File: src/rtl/injector_pkg.sv
// Shared definitions for the injector peak-and-hold controller.
//
// Contents:
//   inj_state_t    - per-channel FSM state encoding (IDLE=0, PEAK=1, HOLD_ON=2,
//                    HOLD_OFF=3, FAULT=4)
//   PHASE_*        - two-bit phase codes reported on o_phase
//   DEFAULT_*      - default channel count and timing constants
//   phase_of()     - state -> phase code decode
//   drive_of()     - state -> gate drive decode (on only in PEAK and HOLD_ON)
package injector_pkg;

    typedef enum logic [2:0] {
        IDLE     = 3'd0,
        PEAK     = 3'd1,
        HOLD_ON  = 3'd2,
        HOLD_OFF = 3'd3,
        FAULT    = 3'd4
    } inj_state_t;

    localparam logic [1:0] PHASE_IDLE     = 2'd0;  // also reported for FAULT
    localparam logic [1:0] PHASE_PEAK     = 2'd1;
    localparam logic [1:0] PHASE_HOLD_ON  = 2'd2;
    localparam logic [1:0] PHASE_HOLD_OFF = 2'd3;

    localparam int DEFAULT_CHANNELS     = 4;
    localparam int DEFAULT_PEAK_TIMEOUT = 4000;
    localparam int DEFAULT_MIN_OFF      = 8;

    function automatic logic [1:0] phase_of(inj_state_t s);
        logic [1:0] p;
        case (s)
            PEAK:     p = PHASE_PEAK;
            HOLD_ON:  p = PHASE_HOLD_ON;
            HOLD_OFF: p = PHASE_HOLD_OFF;
            default:  p = PHASE_IDLE;
        endcase
        return p;
    endfunction

    function automatic logic drive_of(inj_state_t s);
        return (s == PEAK) || (s == HOLD_ON);
    endfunction

endpackage

File: src/rtl/injector_channel.sv
// Single injector channel: sense synchronizers, peak/hold FSM, cycle counter
// and sticky peak-timeout fault bit.
//
// Ports:
//   clk, rst_n   - clock and asynchronous active-low reset
//   enable       - injection window (synchronous, level)
//   peak_sense   - peak-current comparator (asynchronous)
//   hold_sense   - hold-current comparator (asynchronous)
//   tick         - one-cycle chop re-arm tick (synchronous)
//   fault_clear  - one-cycle pulse clearing the sticky fault
//   drive        - registered gate drive, high = on
//   fault        - sticky peak-timeout fault
//   state        - current FSM state (debug / phase decode)
module injector_channel
    import injector_pkg::*;
#(
    parameter int PEAK_TIMEOUT = DEFAULT_PEAK_TIMEOUT,
    parameter int MIN_OFF      = DEFAULT_MIN_OFF,
    parameter int CNT_W        = $clog2(PEAK_TIMEOUT + 1)
) (
    input  logic       clk,
    input  logic       rst_n,
    input  logic       enable,
    input  logic       peak_sense,
    input  logic       hold_sense,
    input  logic       tick,
    input  logic       fault_clear,
    output logic       drive,
    output logic       fault,
    output inj_state_t state
);

    localparam logic [CNT_W-1:0] TIMEOUT_LAST = CNT_W'(PEAK_TIMEOUT - 1);
    localparam logic [CNT_W-1:0] MIN_OFF_CNT  = CNT_W'(MIN_OFF);

    logic [1:0]       peak_sync;
    logic [1:0]       hold_sync;
    logic             peak_s;
    logic             hold_s;
    inj_state_t       state_next;
    logic [CNT_W-1:0] cnt;
    logic [CNT_W-1:0] cnt_next;

    // Two-flop synchronizers; bit 1 is the only copy the FSM looks at.
    always_ff @(posedge clk or negedge rst_n) begin
        if (!rst_n) begin
            peak_sync <= 2'b00;
            hold_sync <= 2'b00;
        end else begin
            peak_sync <= {peak_sync[0], peak_sense};
            hold_sync <= {hold_sync[0], hold_sense};
        end
    end

    assign peak_s = peak_sync[1];
    assign hold_s = hold_sync[1];

    always_ff @(posedge clk or negedge rst_n) begin
        if (!rst_n) begin
            state <= IDLE;
            cnt   <= '0;
            drive <= 1'b0;
            fault <= 1'b0;
        end else begin
            state <= state_next;
            cnt   <= cnt_next;
            // Drive is decoded from the next state so it changes together
            // with the state register and cannot glitch.
            drive <= drive_of(state_next);
            // Entry into FAULT outranks a simultaneous clear.
            if ((state_next == FAULT) && (state != FAULT)) begin
                fault <= 1'b1;
            end else if (fault_clear) begin
                fault <= 1'b0;
            end
        end
    end

    always_comb begin
        state_next = state;
        cnt_next   = cnt;
        case (state)
            IDLE: begin
                cnt_next = '0;
                if (enable) begin
                    state_next = PEAK;
                end
            end

            PEAK: begin
                // Leaves at TIMEOUT_LAST at the latest, so this never wraps.
                cnt_next = cnt + CNT_W'(1);
                if (!enable) begin
                    state_next = IDLE;
                    cnt_next   = '0;
                end else if (peak_s) begin
                    // Sense beats a timeout landing on the same cycle.
                    state_next = HOLD_OFF;
                    cnt_next   = '0;
                end else if (cnt == TIMEOUT_LAST) begin
                    state_next = FAULT;
                    cnt_next   = '0;
                end
            end

            HOLD_OFF: begin
                if (cnt < MIN_OFF_CNT) begin
                    cnt_next = cnt + CNT_W'(1);
                end
                if (!enable) begin
                    state_next = IDLE;
                    cnt_next   = '0;
                end else if ((cnt >= MIN_OFF_CNT) && tick) begin
                    // Ticks before the minimum off time are simply dropped.
                    state_next = HOLD_ON;
                    cnt_next   = '0;
                end
            end

            HOLD_ON: begin
                cnt_next = '0;
                if (!enable) begin
                    state_next = IDLE;
                end else if (hold_s) begin
                    state_next = HOLD_OFF;
                end
            end

            FAULT: begin
                cnt_next = '0;
                if (!enable) begin
                    state_next = IDLE;
                end
            end

            default: begin
                state_next = IDLE;
                cnt_next   = '0;
            end
        endcase
    end

endmodule

File: src/rtl/injector_peak_hold_ctrl.sv
// Peak-and-hold current controller for CHANNELS fuel injectors. Each channel
// runs its own injector_channel instance; this level only fans the buses out
// and packs the per-channel outputs back together.
//
// Ports:
//   i_clock          - system clock
//   i_reset          - asynchronous active-low reset
//   i_enable         - per-channel injection window
//   i_peakSense      - per-channel peak comparator (asynchronous)
//   i_holdSense      - per-channel hold comparator (asynchronous)
//   i_periodPhased   - per-channel chop tick
//   i_faultClear     - per-channel sticky fault clear pulse
//   o_injectorDrive  - per-channel gate drive, high = on
//   o_fault          - per-channel sticky peak-timeout fault
//   o_phase          - 2 bits per channel: 0 idle/fault, 1 peak, 2 hold-on,
//                      3 hold-off; channel n at [2n+1:2n]
module injector_peak_hold_ctrl
    import injector_pkg::*;
#(
    parameter int CHANNELS     = DEFAULT_CHANNELS,
    parameter int PEAK_TIMEOUT = DEFAULT_PEAK_TIMEOUT,
    parameter int MIN_OFF      = DEFAULT_MIN_OFF,
    parameter int CNT_W        = $clog2(PEAK_TIMEOUT + 1)
) (
    input  logic                  i_clock,
    input  logic                  i_reset,
    input  logic [CHANNELS-1:0]   i_enable,
    input  logic [CHANNELS-1:0]   i_peakSense,
    input  logic [CHANNELS-1:0]   i_holdSense,
    input  logic [CHANNELS-1:0]   i_periodPhased,
    input  logic [CHANNELS-1:0]   i_faultClear,
    output logic [CHANNELS-1:0]   o_injectorDrive,
    output logic [CHANNELS-1:0]   o_fault,
    output logic [2*CHANNELS-1:0] o_phase
);

    inj_state_t ch_state [CHANNELS];

    for (genvar g = 0; g < CHANNELS; g++) begin : g_ch
        injector_channel #(
            .PEAK_TIMEOUT (PEAK_TIMEOUT),
            .MIN_OFF      (MIN_OFF),
            .CNT_W        (CNT_W)
        ) u_channel (
            .clk         (i_clock),
            .rst_n       (i_reset),
            .enable      (i_enable[g]),
            .peak_sense  (i_peakSense[g]),
            .hold_sense  (i_holdSense[g]),
            .tick        (i_periodPhased[g]),
            .fault_clear (i_faultClear[g]),
            .drive       (o_injectorDrive[g]),
            .fault       (o_fault[g]),
            .state       (ch_state[g])
        );

        // Decoded straight from the state register, so reset forces 0 at once.
        assign o_phase[2*g +: 2] = phase_of(ch_state[g]);
    end

endmodule

File: config.mk
export PLATFORM = ihp-sg13g2
export DESIGN_NAME = injector_peak_hold_ctrl
export DESIGN_NICKNAME = d
export VERILOG_FILES = /design/src/rtl/injector_pkg.sv /design/src/rtl/injector_channel.sv /design/src/rtl/injector_peak_hold_ctrl.sv
export SDC_FILE = /design/constraint.sdc
export NUM_CORES = 1
export LEC_CHECK = 0
export ABC_AREA = 1
export BUFFER_PORTS_ARGS = -buffer_cell sg13g2_buf_4
export CORE_UTILIZATION = 35
export DETAILED_ROUTE_END_ITERATION = 16
export PLACE_DENSITY = 0.58
export SYNTH_ARGS = -nofsm -noshare
export SYNTH_HDL_FRONTEND = slang
export SYNTH_SLANG_ARGS = --single-unit
File: constraint.sdc
create_clock -name i_clock -period 1 [get_ports i_clock]
set_input_delay 0.2 -clock i_clock [delete_from_list [all_inputs] [get_ports i_clock]]
set_output_delay 0.2 -clock i_clock [all_outputs]
set_load 0.005 [all_outputs]
## Word level (Yosys, flattened, before mapping)

Cells that the tools add are included.

| storage, ports and cells | value |
|---|---|
| register bits | 84 |
| bits of input ports | 22 |
| output and inout bits | 16 |
| logic and storage cells | 176 |

| operators by class | value |
|---|---|
| add/sub/neg operators | 4 |
| $lt $le $gt $ge | 8 |
| equality and inequality tests | 40 |
| multiplexer cells | 80 |
| reduce and logical (&&, ||, !) cells | 20 |

Operators with widths:

| cell | number |
|---|---|
| $mux 12 | 24 |
| $mux 3 | 36 |
| $pmux 12 s2 | 4 |
| $pmux 3 s5 | 4 |
| $add 12x1->12 const B | 4 |
| $eq 12x12->1 const B | 4 |
| $ge 12x4->1 const B | 4 |
| $lt 12x4->1 const B | 4 |
| $eq 3x2->1 const B | 12 |
| $eq 3x1->1 const B | 8 |
| $eq 3x3->1 const B | 8 |
| $pmux 2 s3 | 4 |
| $ne 4x2->1 const B | 4 |
| $logic_not 3->1 | 4 |
| $ne 3x3->1 const B | 4 |
| $logic_and 1x1->1 | 8 |
| $mux 1 | 8 |
| $reduce_bool 2->1 | 4 |
| $logic_or 1x1->1 | 4 |

## Depth between registers and ports, before layout

Gate-level depths: netlist of run 1.

| depth | value |
|---|---|
| depth after elaboration | 8 |
| depth in mapped cells | 12 |
| depth with buffers taken out | 12 |

## Hierarchy

A second synthesis of run 1 with hierarchy kept.

| second synthesis, totals | value |
|---|---|
| cells, all modules | 530 |
| area, all modules | 8044.9 um2 |

Modules (own cells, without submodules):

| module | instances | cells each | area each (um2) | sequential area each (um2) |
|---|---|---|---|---|
| injector_channel at g_ch[0].u_channel ... | 3 | 128 | 1977.7 | 1028.8 |
| injector_channel at g_ch[3].u_channel | 1 | 130 | 1966.8 | 1028.8 |
| injector_peak_hold_ctrl | 1 | 16 | 145.2 | 0.0 |

## Worst setup path before layout of run 1

OpenSTA, ideal clock, no wires.

| timing path | value |
|---|---|
| kind | flip-flop to flip-flop |
| start point | register g_ch[0].u_channel.cnt[9] |
| end point | register g_ch[0].u_channel.cnt[9] |
| library setup time | 0.118 ns |
| arrival | 0.989 ns |
| data required time | 0.882 ns |
| slack | -0.107 ns |
| stages on the path, launching flop included | 11 |
| cells stage by stage | dfrbpq_1 buf_8 nor2_2 and2_1 nand3_1 nand2_2 nand4_1 nor2_2 nand3_1 nand2_1 nor2_1 |

| on the way | value |
|---|---|
| cells in the longest elaborated chain, start to end | 5 |
| elaborated cells on any way between the ends | 13 |

RTL lines:

| what | RTL line | RTL |
|---|---|---|
| start: declaration | injector_channel.sv:41 | `logic [CNT_W-1:0] cnt;` |
| start signal: assignment | injector_channel.sv:66 | `cnt <= cnt_next;` |
| $add 12x1->12, or another cell as far along | injector_channel.sv:92, injector_channel.sv:108 |  |
| $mux 12, or another cell as far along | injector_channel.sv:107 | `if (cnt < MIN_OFF_CNT) begin` |
| $mux 12, on equally long branches | injector_channel.sv:113, injector_channel.sv:96 |  |
| $mux 12, on equally long branches | injector_channel.sv:110, injector_channel.sv:93 |  |
| $pmux 12 s2 | injector_channel.sv:82 | `case (state)` |

Parallel ways exist; a longest one is shown, timed or not. The select of a mux whose other input is x is not followed.
A chain may end at the register's enable or synchronous reset.

## Worst setup path in the final report of run 1

| timing path | value |
|---|---|
| start point | register g_ch[3].u_channel.cnt[9] |
| end point | register g_ch[3].u_channel.cnt[5] |

| on the way | value |
|---|---|
| cells in the longest elaborated chain, start to end | 5 |
| elaborated cells on any way between the ends | 11 |

RTL lines:

| what | RTL line |
|---|---|
| start: declaration | injector_channel.sv:41 |
| start signal: assignment | injector_channel.sv:66 |
| $ge 12x4->1 or $eq 12x12->1 (tied branches) | injector_channel.sv:113, injector_channel.sv:100 |
| $logic_and 1x1->1 or $mux 12 (tied branches) | injector_channel.sv:113, injector_channel.sv:100 |
| $mux 12, on equally long branches | injector_channel.sv:113, injector_channel.sv:96 |
| $mux 12, on equally long branches | injector_channel.sv:110, injector_channel.sv:93 |
| $pmux 12 s2 | injector_channel.sv:82 |

Parallel ways exist; a longest one is shown, timed or not.

==> results.toml, run 1 <==
[run_status]
failed_checks = "max-fanout violations, negative setup slack"
status = "finished with violations"

[flow_run]
max-cap-violations = 0

[routing]
post-route-drc-count = 0
dr.pass1.iters = 4
drtIter0Drc = 158
drt_wl_total_mm = 15.13
routed_via_density = 5.323
wl_per_cell_um = 19.33
detail-route-antenna-nets = 0
vias = 4168

[die]
top_level_ports = 38
core.rowCount = 38
dieArea_um2 = 32780
taps = 0
start_util_pct = 35.74
die_height_um = 181.1
die_w_um = 181.1
core_region_area_um2 = 20890

[timing]
final.period_utilization_pct = 121.3
setup_viol = 57
clock-skew-final_ns = 0.004409
clock.fmax_mhz = 824.6
period_needed_ns = 1.213
rsz0062_at_grt = "yes"
slew_viol_final = 0
worstMarginPinSlew_ns = 0.2456
max_slew_margin_pct = 90.21
setup_tns_ns = -6.269
drv_fanout = 1
finalWorstSetupSlack_ns = -0.2127
finalHoldViolCount = 0

[critical_path]
start_kind = "flop"
critical_path_required_ns = 1.16
ff2ff_setup_slack_ns = -0.21
crit_fanout = 7
arrival_ns = 1.37
cp-end-kind = "flop"
crit_type = "flop to flop"

[global_route]
grt_pass1_wl_mm = 24.58
grt_max_degree = 17
overflow = 0
grt_use_total_pct = 6.317
antenna_found_initial = 0
grt_pass1_vias = 4137

[power]
p_per_area_nw_per_um2 = 805.8
peakVddDrop_uv = 45350
p_leak_nw = 667.4

[synthesis]
synth_top_cell_by_area = "dfrbpq_1"
synth.most_common_cell = "dfrbpq_1"
avgSynthCellArea_um2 = 14.99
synth-main-ff-cell = "dfrbpq_1"
yosysUniqueCellTypes = 25
yosysTopAreaCellShare_pct = 55.12
synthCells = 498
ys_seq_area_share_pct = 55.12
synth_nets = 520
synth_area_leaders = "dfrbpq_1 (55%), nand2_1 (8.0%), nor2_1 (6.4%), inv_1 (5.5%), nor3_1 (5.5%)"
netlist_area_um2 = 7466
ys_warn_count = 1
synthTopCellsByCount = "dfrbpq_1 (84), nand2_1 (82), inv_1 (76)"
synth-seq-cells = 84

[final_layout]
nFillCells = 1121
diodes = 0
syn_to_final_growth_pct = 56.26
final_nets = 792
drive_above_1_share_pct = 39.08
regArea_um2 = 4160
finalInstanceArea_um2 = 11670
multi_input_area_um2 = 3502
stdcell_count = 783

[clock_network]
cts_tree = "done"
cts.path.max_buffers = 2
cts_made_buffers = 17
clock-sinks = 84
cts_max_level = 4
clk_latency_ns = 0.30
cts.clk_slew.worst_paths_ns = 0.03
clock-root-buffer = "buf_8"

[placed_design]
gp_congestion = 0.4927
place_ws_ns = -0.1567
dp_hpwl_mm = 10.40
placement.io_buffers = 37
dp_cells = 689
placed_area_um2 = 9279

[min_path]
worstHoldPathType = "input port to flop"
## sequential cells by signal (all words and copies together) (netlist names)
signal and count:
g_ch.u_channel.fault 4, g_ch.u_channel.state 12, g_ch.u_channel.hold_sync 8, g_ch.u_channel.peak_sync 8, g_ch.u_channel.cnt 48, g_ch.u_channel.drive 4
## critical path: stages (launching register included)
cell	delay [ns]
dfrbpq_2	0.19
nor3_2	0.10
nand4_1	0.19
buf_1	0.12
a21oi_2	0.10
a21oi_2	0.08
buf_1	0.09
buf_8	0.09
nor4_2	0.11
## final cells by class
class,count,area share [%]
Sequential cell,84,35.66
Multi-Input combinational cell,325,30.02
Timing Repair Buffer,265,22.72
Clock buffer,20,6.610
Inverter,77,4.432
Clock inverter,12,0.5599
## report_power, final
| group | internal (mW) | switching, mW |
|---|---|---|
| Sequential | 4.77 | 0.0573 |
| Clock | 2.46 | 1.11 |
| Combinational | 0.513 | 0.481 |
| Total | 7.75 | 1.65 |
## repair_timing
item                                    CTS  global route
endpoints found under the setup margin   64            74
gates resized for setup                 134           103
pin swaps                                50            55
endpoints found under the hold margin     8             0
hold buffers                              8             0
setup buffers                            33            32
## path summary, 6_finish.rpt
kind	startpoint	endpoint	depth (start not counted)
worst max-delay path	g_ch[3].u_channel.cnt[9]$_DFFE_PN0P_	g_ch[3].u_channel.cnt[5]$_DFFE_PN0P_	8
worst min-delay path	i_faultClear[3]	g_ch[3].u_channel.fault$_DFFE_PN0P_	2
worst max register to register	g_ch[3].u_channel.cnt[9]$_DFFE_PN0P_	g_ch[3].u_channel.cnt[5]$_DFFE_PN0P_	8
worst min register to register	g_ch[0].u_channel.peak_sync[0]$_DFF_PN0_	g_ch[0].u_channel.peak_sync[1]$_DFF_PN0_	0
max in group asynchronous	i_reset	g_ch[1].u_channel.hold_sync[0]$_DFF_PN0_	4
min in group asynchronous	i_reset	g_ch[0].u_channel.cnt[8]$_DFFE_PN0P_	1
## logic make-up after synthesis
| group | after synthesis | synth area share [%] |
|---|---|---|
| flip-flops | 84 | 55.12 |
| AND/OR/NAND/NOR | 268 | 29.89 |
| XOR/XNOR | 12 | 2.333 |
| AO/OA/AOI/OAI | 45 | 5.614 |
| buffers and inverters | 89 | 7.047 |
## through the flow
| step | util (%) | hold slack (ns) | power (mW) |
|---|---|---|---|
| 2_1_floorplan | - | 0.1836 | 5.171 |
| 3_3_place_gp | 44.38 | 0.1838 | 5.577 |
| 3_5_place_dp | 44.42 | 0.1842 | 5.597 |
| 4_1_cts | 53.05 | 0.03506 | 9.358 |
| 5_1_grt | 55.85 | 0.02201 | 9.724 |
| 6_report | 55.85 | 0.05466 | 9.401 |
## cells in the final DEF (no fill, tap or decap), drive strengths merged
cell type / instances
inv: 89
nor3: 46
nor2b: 16
buf: 277
a21oi: 26
nor4: 3
nor2: 73
nand2: 84
xnor2: 7
xor2: 5
nand2b: 6
dfrbpq: 84
and2: 3
dlygate4sd3: 8
a221oi: 1
nand3: 23
o21ai: 18
nand4: 14
## per-layer routing
metal   part of all wire (%)  routed length [µm]  track usage (%)  vias to the layer above
Metal1                     -                   -                -                     2227
Metal2                    58                8724            17.22                     1853
Metal3                    39                5950            9.019                       85
Metal4                   2.9                 442                0                        3
Metal5                  0.11                  16                0                        -
No activity file was read; power rests on OpenSTA's default activity.
==> inputs of run 2 (changes only) <==
--- a/config.mk
+++ b/config.mk
@@ -7,6 +7,7 @@
 export LEC_CHECK = 0
 export ABC_AREA = 1
 export BUFFER_PORTS_ARGS = -buffer_cell sg13g2_buf_4
+export CORE_MARGIN = 35
 export CORE_UTILIZATION = 35
 export DETAILED_ROUTE_END_ITERATION = 16
 export PLACE_DENSITY = 0.58
==> results.toml, run 2 (synthesis gave the netlist of run 1 again) <==
[critical_path]
path_buf_inv = 3
cp-end-kind = "flop"
ff2ff_setup_slack_ns = -0.17
reg2reg_from = "g_ch[0].u_channel.cnt[8]$_DFFE_PN0P_"
crit_slowest_cell = "dfrbpq_2"
crit_fanout = 2
r2r-end = "g_ch[0].u_channel.cnt[0]$_DFFE_PN0P_"
start_kind = "flop"
slowest_delay_ns = 0.19
crit_path_frequent_cell = "buf_1"
crit_type = "flop to flop"
crit_path_start = "g_ch[0].u_channel.cnt[8]$_DFFE_PN0P_"
arrival_ns = 1.35
crit_chain = "nor2_2 -> and2_1 -> nand3_1 -> buf_1 -> nand2_2 -> nand3_1 -> buf_1 -> nand2_2 -> buf_1 -> a21oi_2 -> nor2b_1"
cp_top_family = "simple AND/OR/NAND/NOR gates"
r2r_cells = 11
critical_path_required_ns = 1.18

[clock_network]
cts_tree = "done"
cts_made_buffers = 17
clock-sinks = 84
clock-root-buffer = "buf_8"
cts.path.max_buffers = 2
cts.clk_slew.worst_paths_ns = 0.03
cts_max_level = 4
clk_latency_ns = 0.30

[power]
p_per_area_nw_per_um2 = 810.0
clkPwrFrac_pct = 38.0
peakVddDrop_uv = 18090
combPwrFrac_pct = 10.4
seqPwrFrac_pct = 51.6
swShare_pct = 17.52
p_leak_nw = 638.8
internal_power_mw = 7.728
p_switching_mw = 1.641

[flow_run]
max-cap-violations = 0

[timing]
max_slew_margin_pct = 91.12
rsz0062_at_grt = "yes"
period_needed_ns = 1.172
worstMarginPinSlew_ns = 0.2227
finalWorstSetupSlack_ns = -0.1719
clock.fmax_mhz = 853.3
timing.hold.ws_ns = 0.05243
final.period_utilization_pct = 117.2
clock-skew-final_ns = 0.007468
setup_viol = 56
slew_viol_final = 0
setup_tns_ns = -4.616
drv_fanout = 1
finalHoldViolCount = 0

[min_path]
worstHoldEndpoint = "g_ch[0].u_channel.fault$_DFFE_PN0P_"
hold_path_startpoint = "i_faultClear[0]"
min_path_cells = 2
worstHoldPathType = "input port to flop"

[global_route]
grt_max_degree = 17
grt_pass1_wl_mm = 24.86
grt_pass1_vias = 4073
grt_use_total_pct = 4.451
antenna_found_initial = 0
overflow = 0

[routing]
post-route-drc-count = 0
drtIter0Drc = 186
routed_via_density = 5.234
detail-route-antenna-nets = 0
wl_per_cell_um = 20.80
drt_wl_total_mm = 16.18
dr.pass1.iters = 4
vias = 4072

[die]
core.rowCount = 37
core_region_area_um2 = 20410
top_level_ports = 38
start_util_pct = 36.58
taps = 0
dieArea_um2 = 46680
die_height_um = 216.1
die_w_um = 216.1

[final_layout]
regMostFlops = "g_ch.u_channel.cnt"
diodes = 0
nFillCells = 1098
regArea_um2 = 4175
syn_to_final_growth_pct = 54.92
multi_input_area_um2 = 3491
finalInstanceArea_um2 = 11570
final_nets = 787
mostFrequentLayoutCell = "buf_1"
stdcell_count = 778
drive_above_1_share_pct = 40.10
mostFrequentLayoutCells = "buf_1 (175), inv_1 (57), dfrbpq_1 (51), nand2_2 (49)"
reg.largest.list = "g_ch.u_channel.cnt: 48 flops, g_ch.u_channel.state: 12 flops"
largest_reg_flops = 48

[placed_design]
dp_cells = 690
placed_area_um2 = 9281
placement.io_buffers = 37
dp_hpwl_mm = 11.26
gp_congestion = 0.5010

[run_status]
status = "finished with violations"
failed_checks = "max-fanout violations, negative setup slack"
[run 2: changes by cell type in the layout (fill, tap and decap cells not counted), moves of 5 or more]
cell and change:
buf_8 -7, a21oi_2 -5, nand2_2 +7, dfrbpq_1 -8, dfrbpq_2 +8, inv_2 +9, a21oi_1 +5, nor2_2 -5
nor2_1 +5, inv_1 -6, nand2_1 -7
[run 2: per-stage QoR]
step / setup slack [ns] / total power, mW / utilization (%)
after CTS: -0.1022 / 9.352 / 53.97
after detailed placement: -0.1851 / 5.599 / 45.47
final: -0.1719 / 9.370 / 56.68
after global routing: -0.2307 / 9.686 / 56.68
after global placement: -0.1719 / 5.584 / 45.47
after floorplan: -0.1054 / 5.171 / -
[run 2: timing repair]
action	4_1_cts	5_1_grt
hold endpoints to repair	8	0
resized for setup	138	90
setup buffers	28	31
hold buffers	8	0
pin swaps	41	68
endpoints found under the setup margin	65	70
[run 2: cell type report]
type,instances,area share [%]
clock buffers,20,6.667
clock inverters,12,0.5647
inverters,77,4.408
multi-input cells,325,30.18
flip-flops and latches,84,36.09
repair buffers,260,22.09
[run 2: worst register-to-register path, delay by kind of cell (launching register included)]
family	cells	stage delay, ns
AO/OA/AOI/OAI	1	0.05
buffers and inverters	3	0.30
flip-flops	1	0.19
AND/OR/NAND/NOR	7	0.50
[run 2: worst max path at each step]
stage	slack (ns)	end	cells after the start
2_1_floorplan	-0.11	g_ch[0].u_channel.cnt[9]$_DFFE_PN0P_	10
3_3_place_gp	-0.17	g_ch[1].u_channel.cnt[7]$_DFFE_PN0P_	10
3_5_place_dp	-0.19	g_ch[1].u_channel.cnt[8]$_DFFE_PN0P_	10
4_1_cts	-0.10	g_ch[0].u_channel.cnt[9]$_DFFE_PN0P_	10
5_1_grt	-0.23	g_ch[3].u_channel.cnt[11]$_DFFE_PN0P_	9
6_report	-0.17	g_ch[0].u_channel.cnt[0]$_DFFE_PN0P_	11
[run 2: power by group through the flow]
stage	clock network, mW	logic (mW)	registers [mW]
CTS	3.64	0.886	4.83
detailed placement	0	0.747	4.85
global route	3.78	1.06	4.85
floorplan	0	0.339	4.83
finish	3.56	0.970	4.84
global placement	0	0.736	4.85
[run 2: metal layers]
metal	track usage, %	wire length, µm	vias up
Metal5	0	0	-
Metal4	0	408	0
Metal3	6.664	6099	81
Metal2	11.66	9673	1783
Metal1	-	-	2208
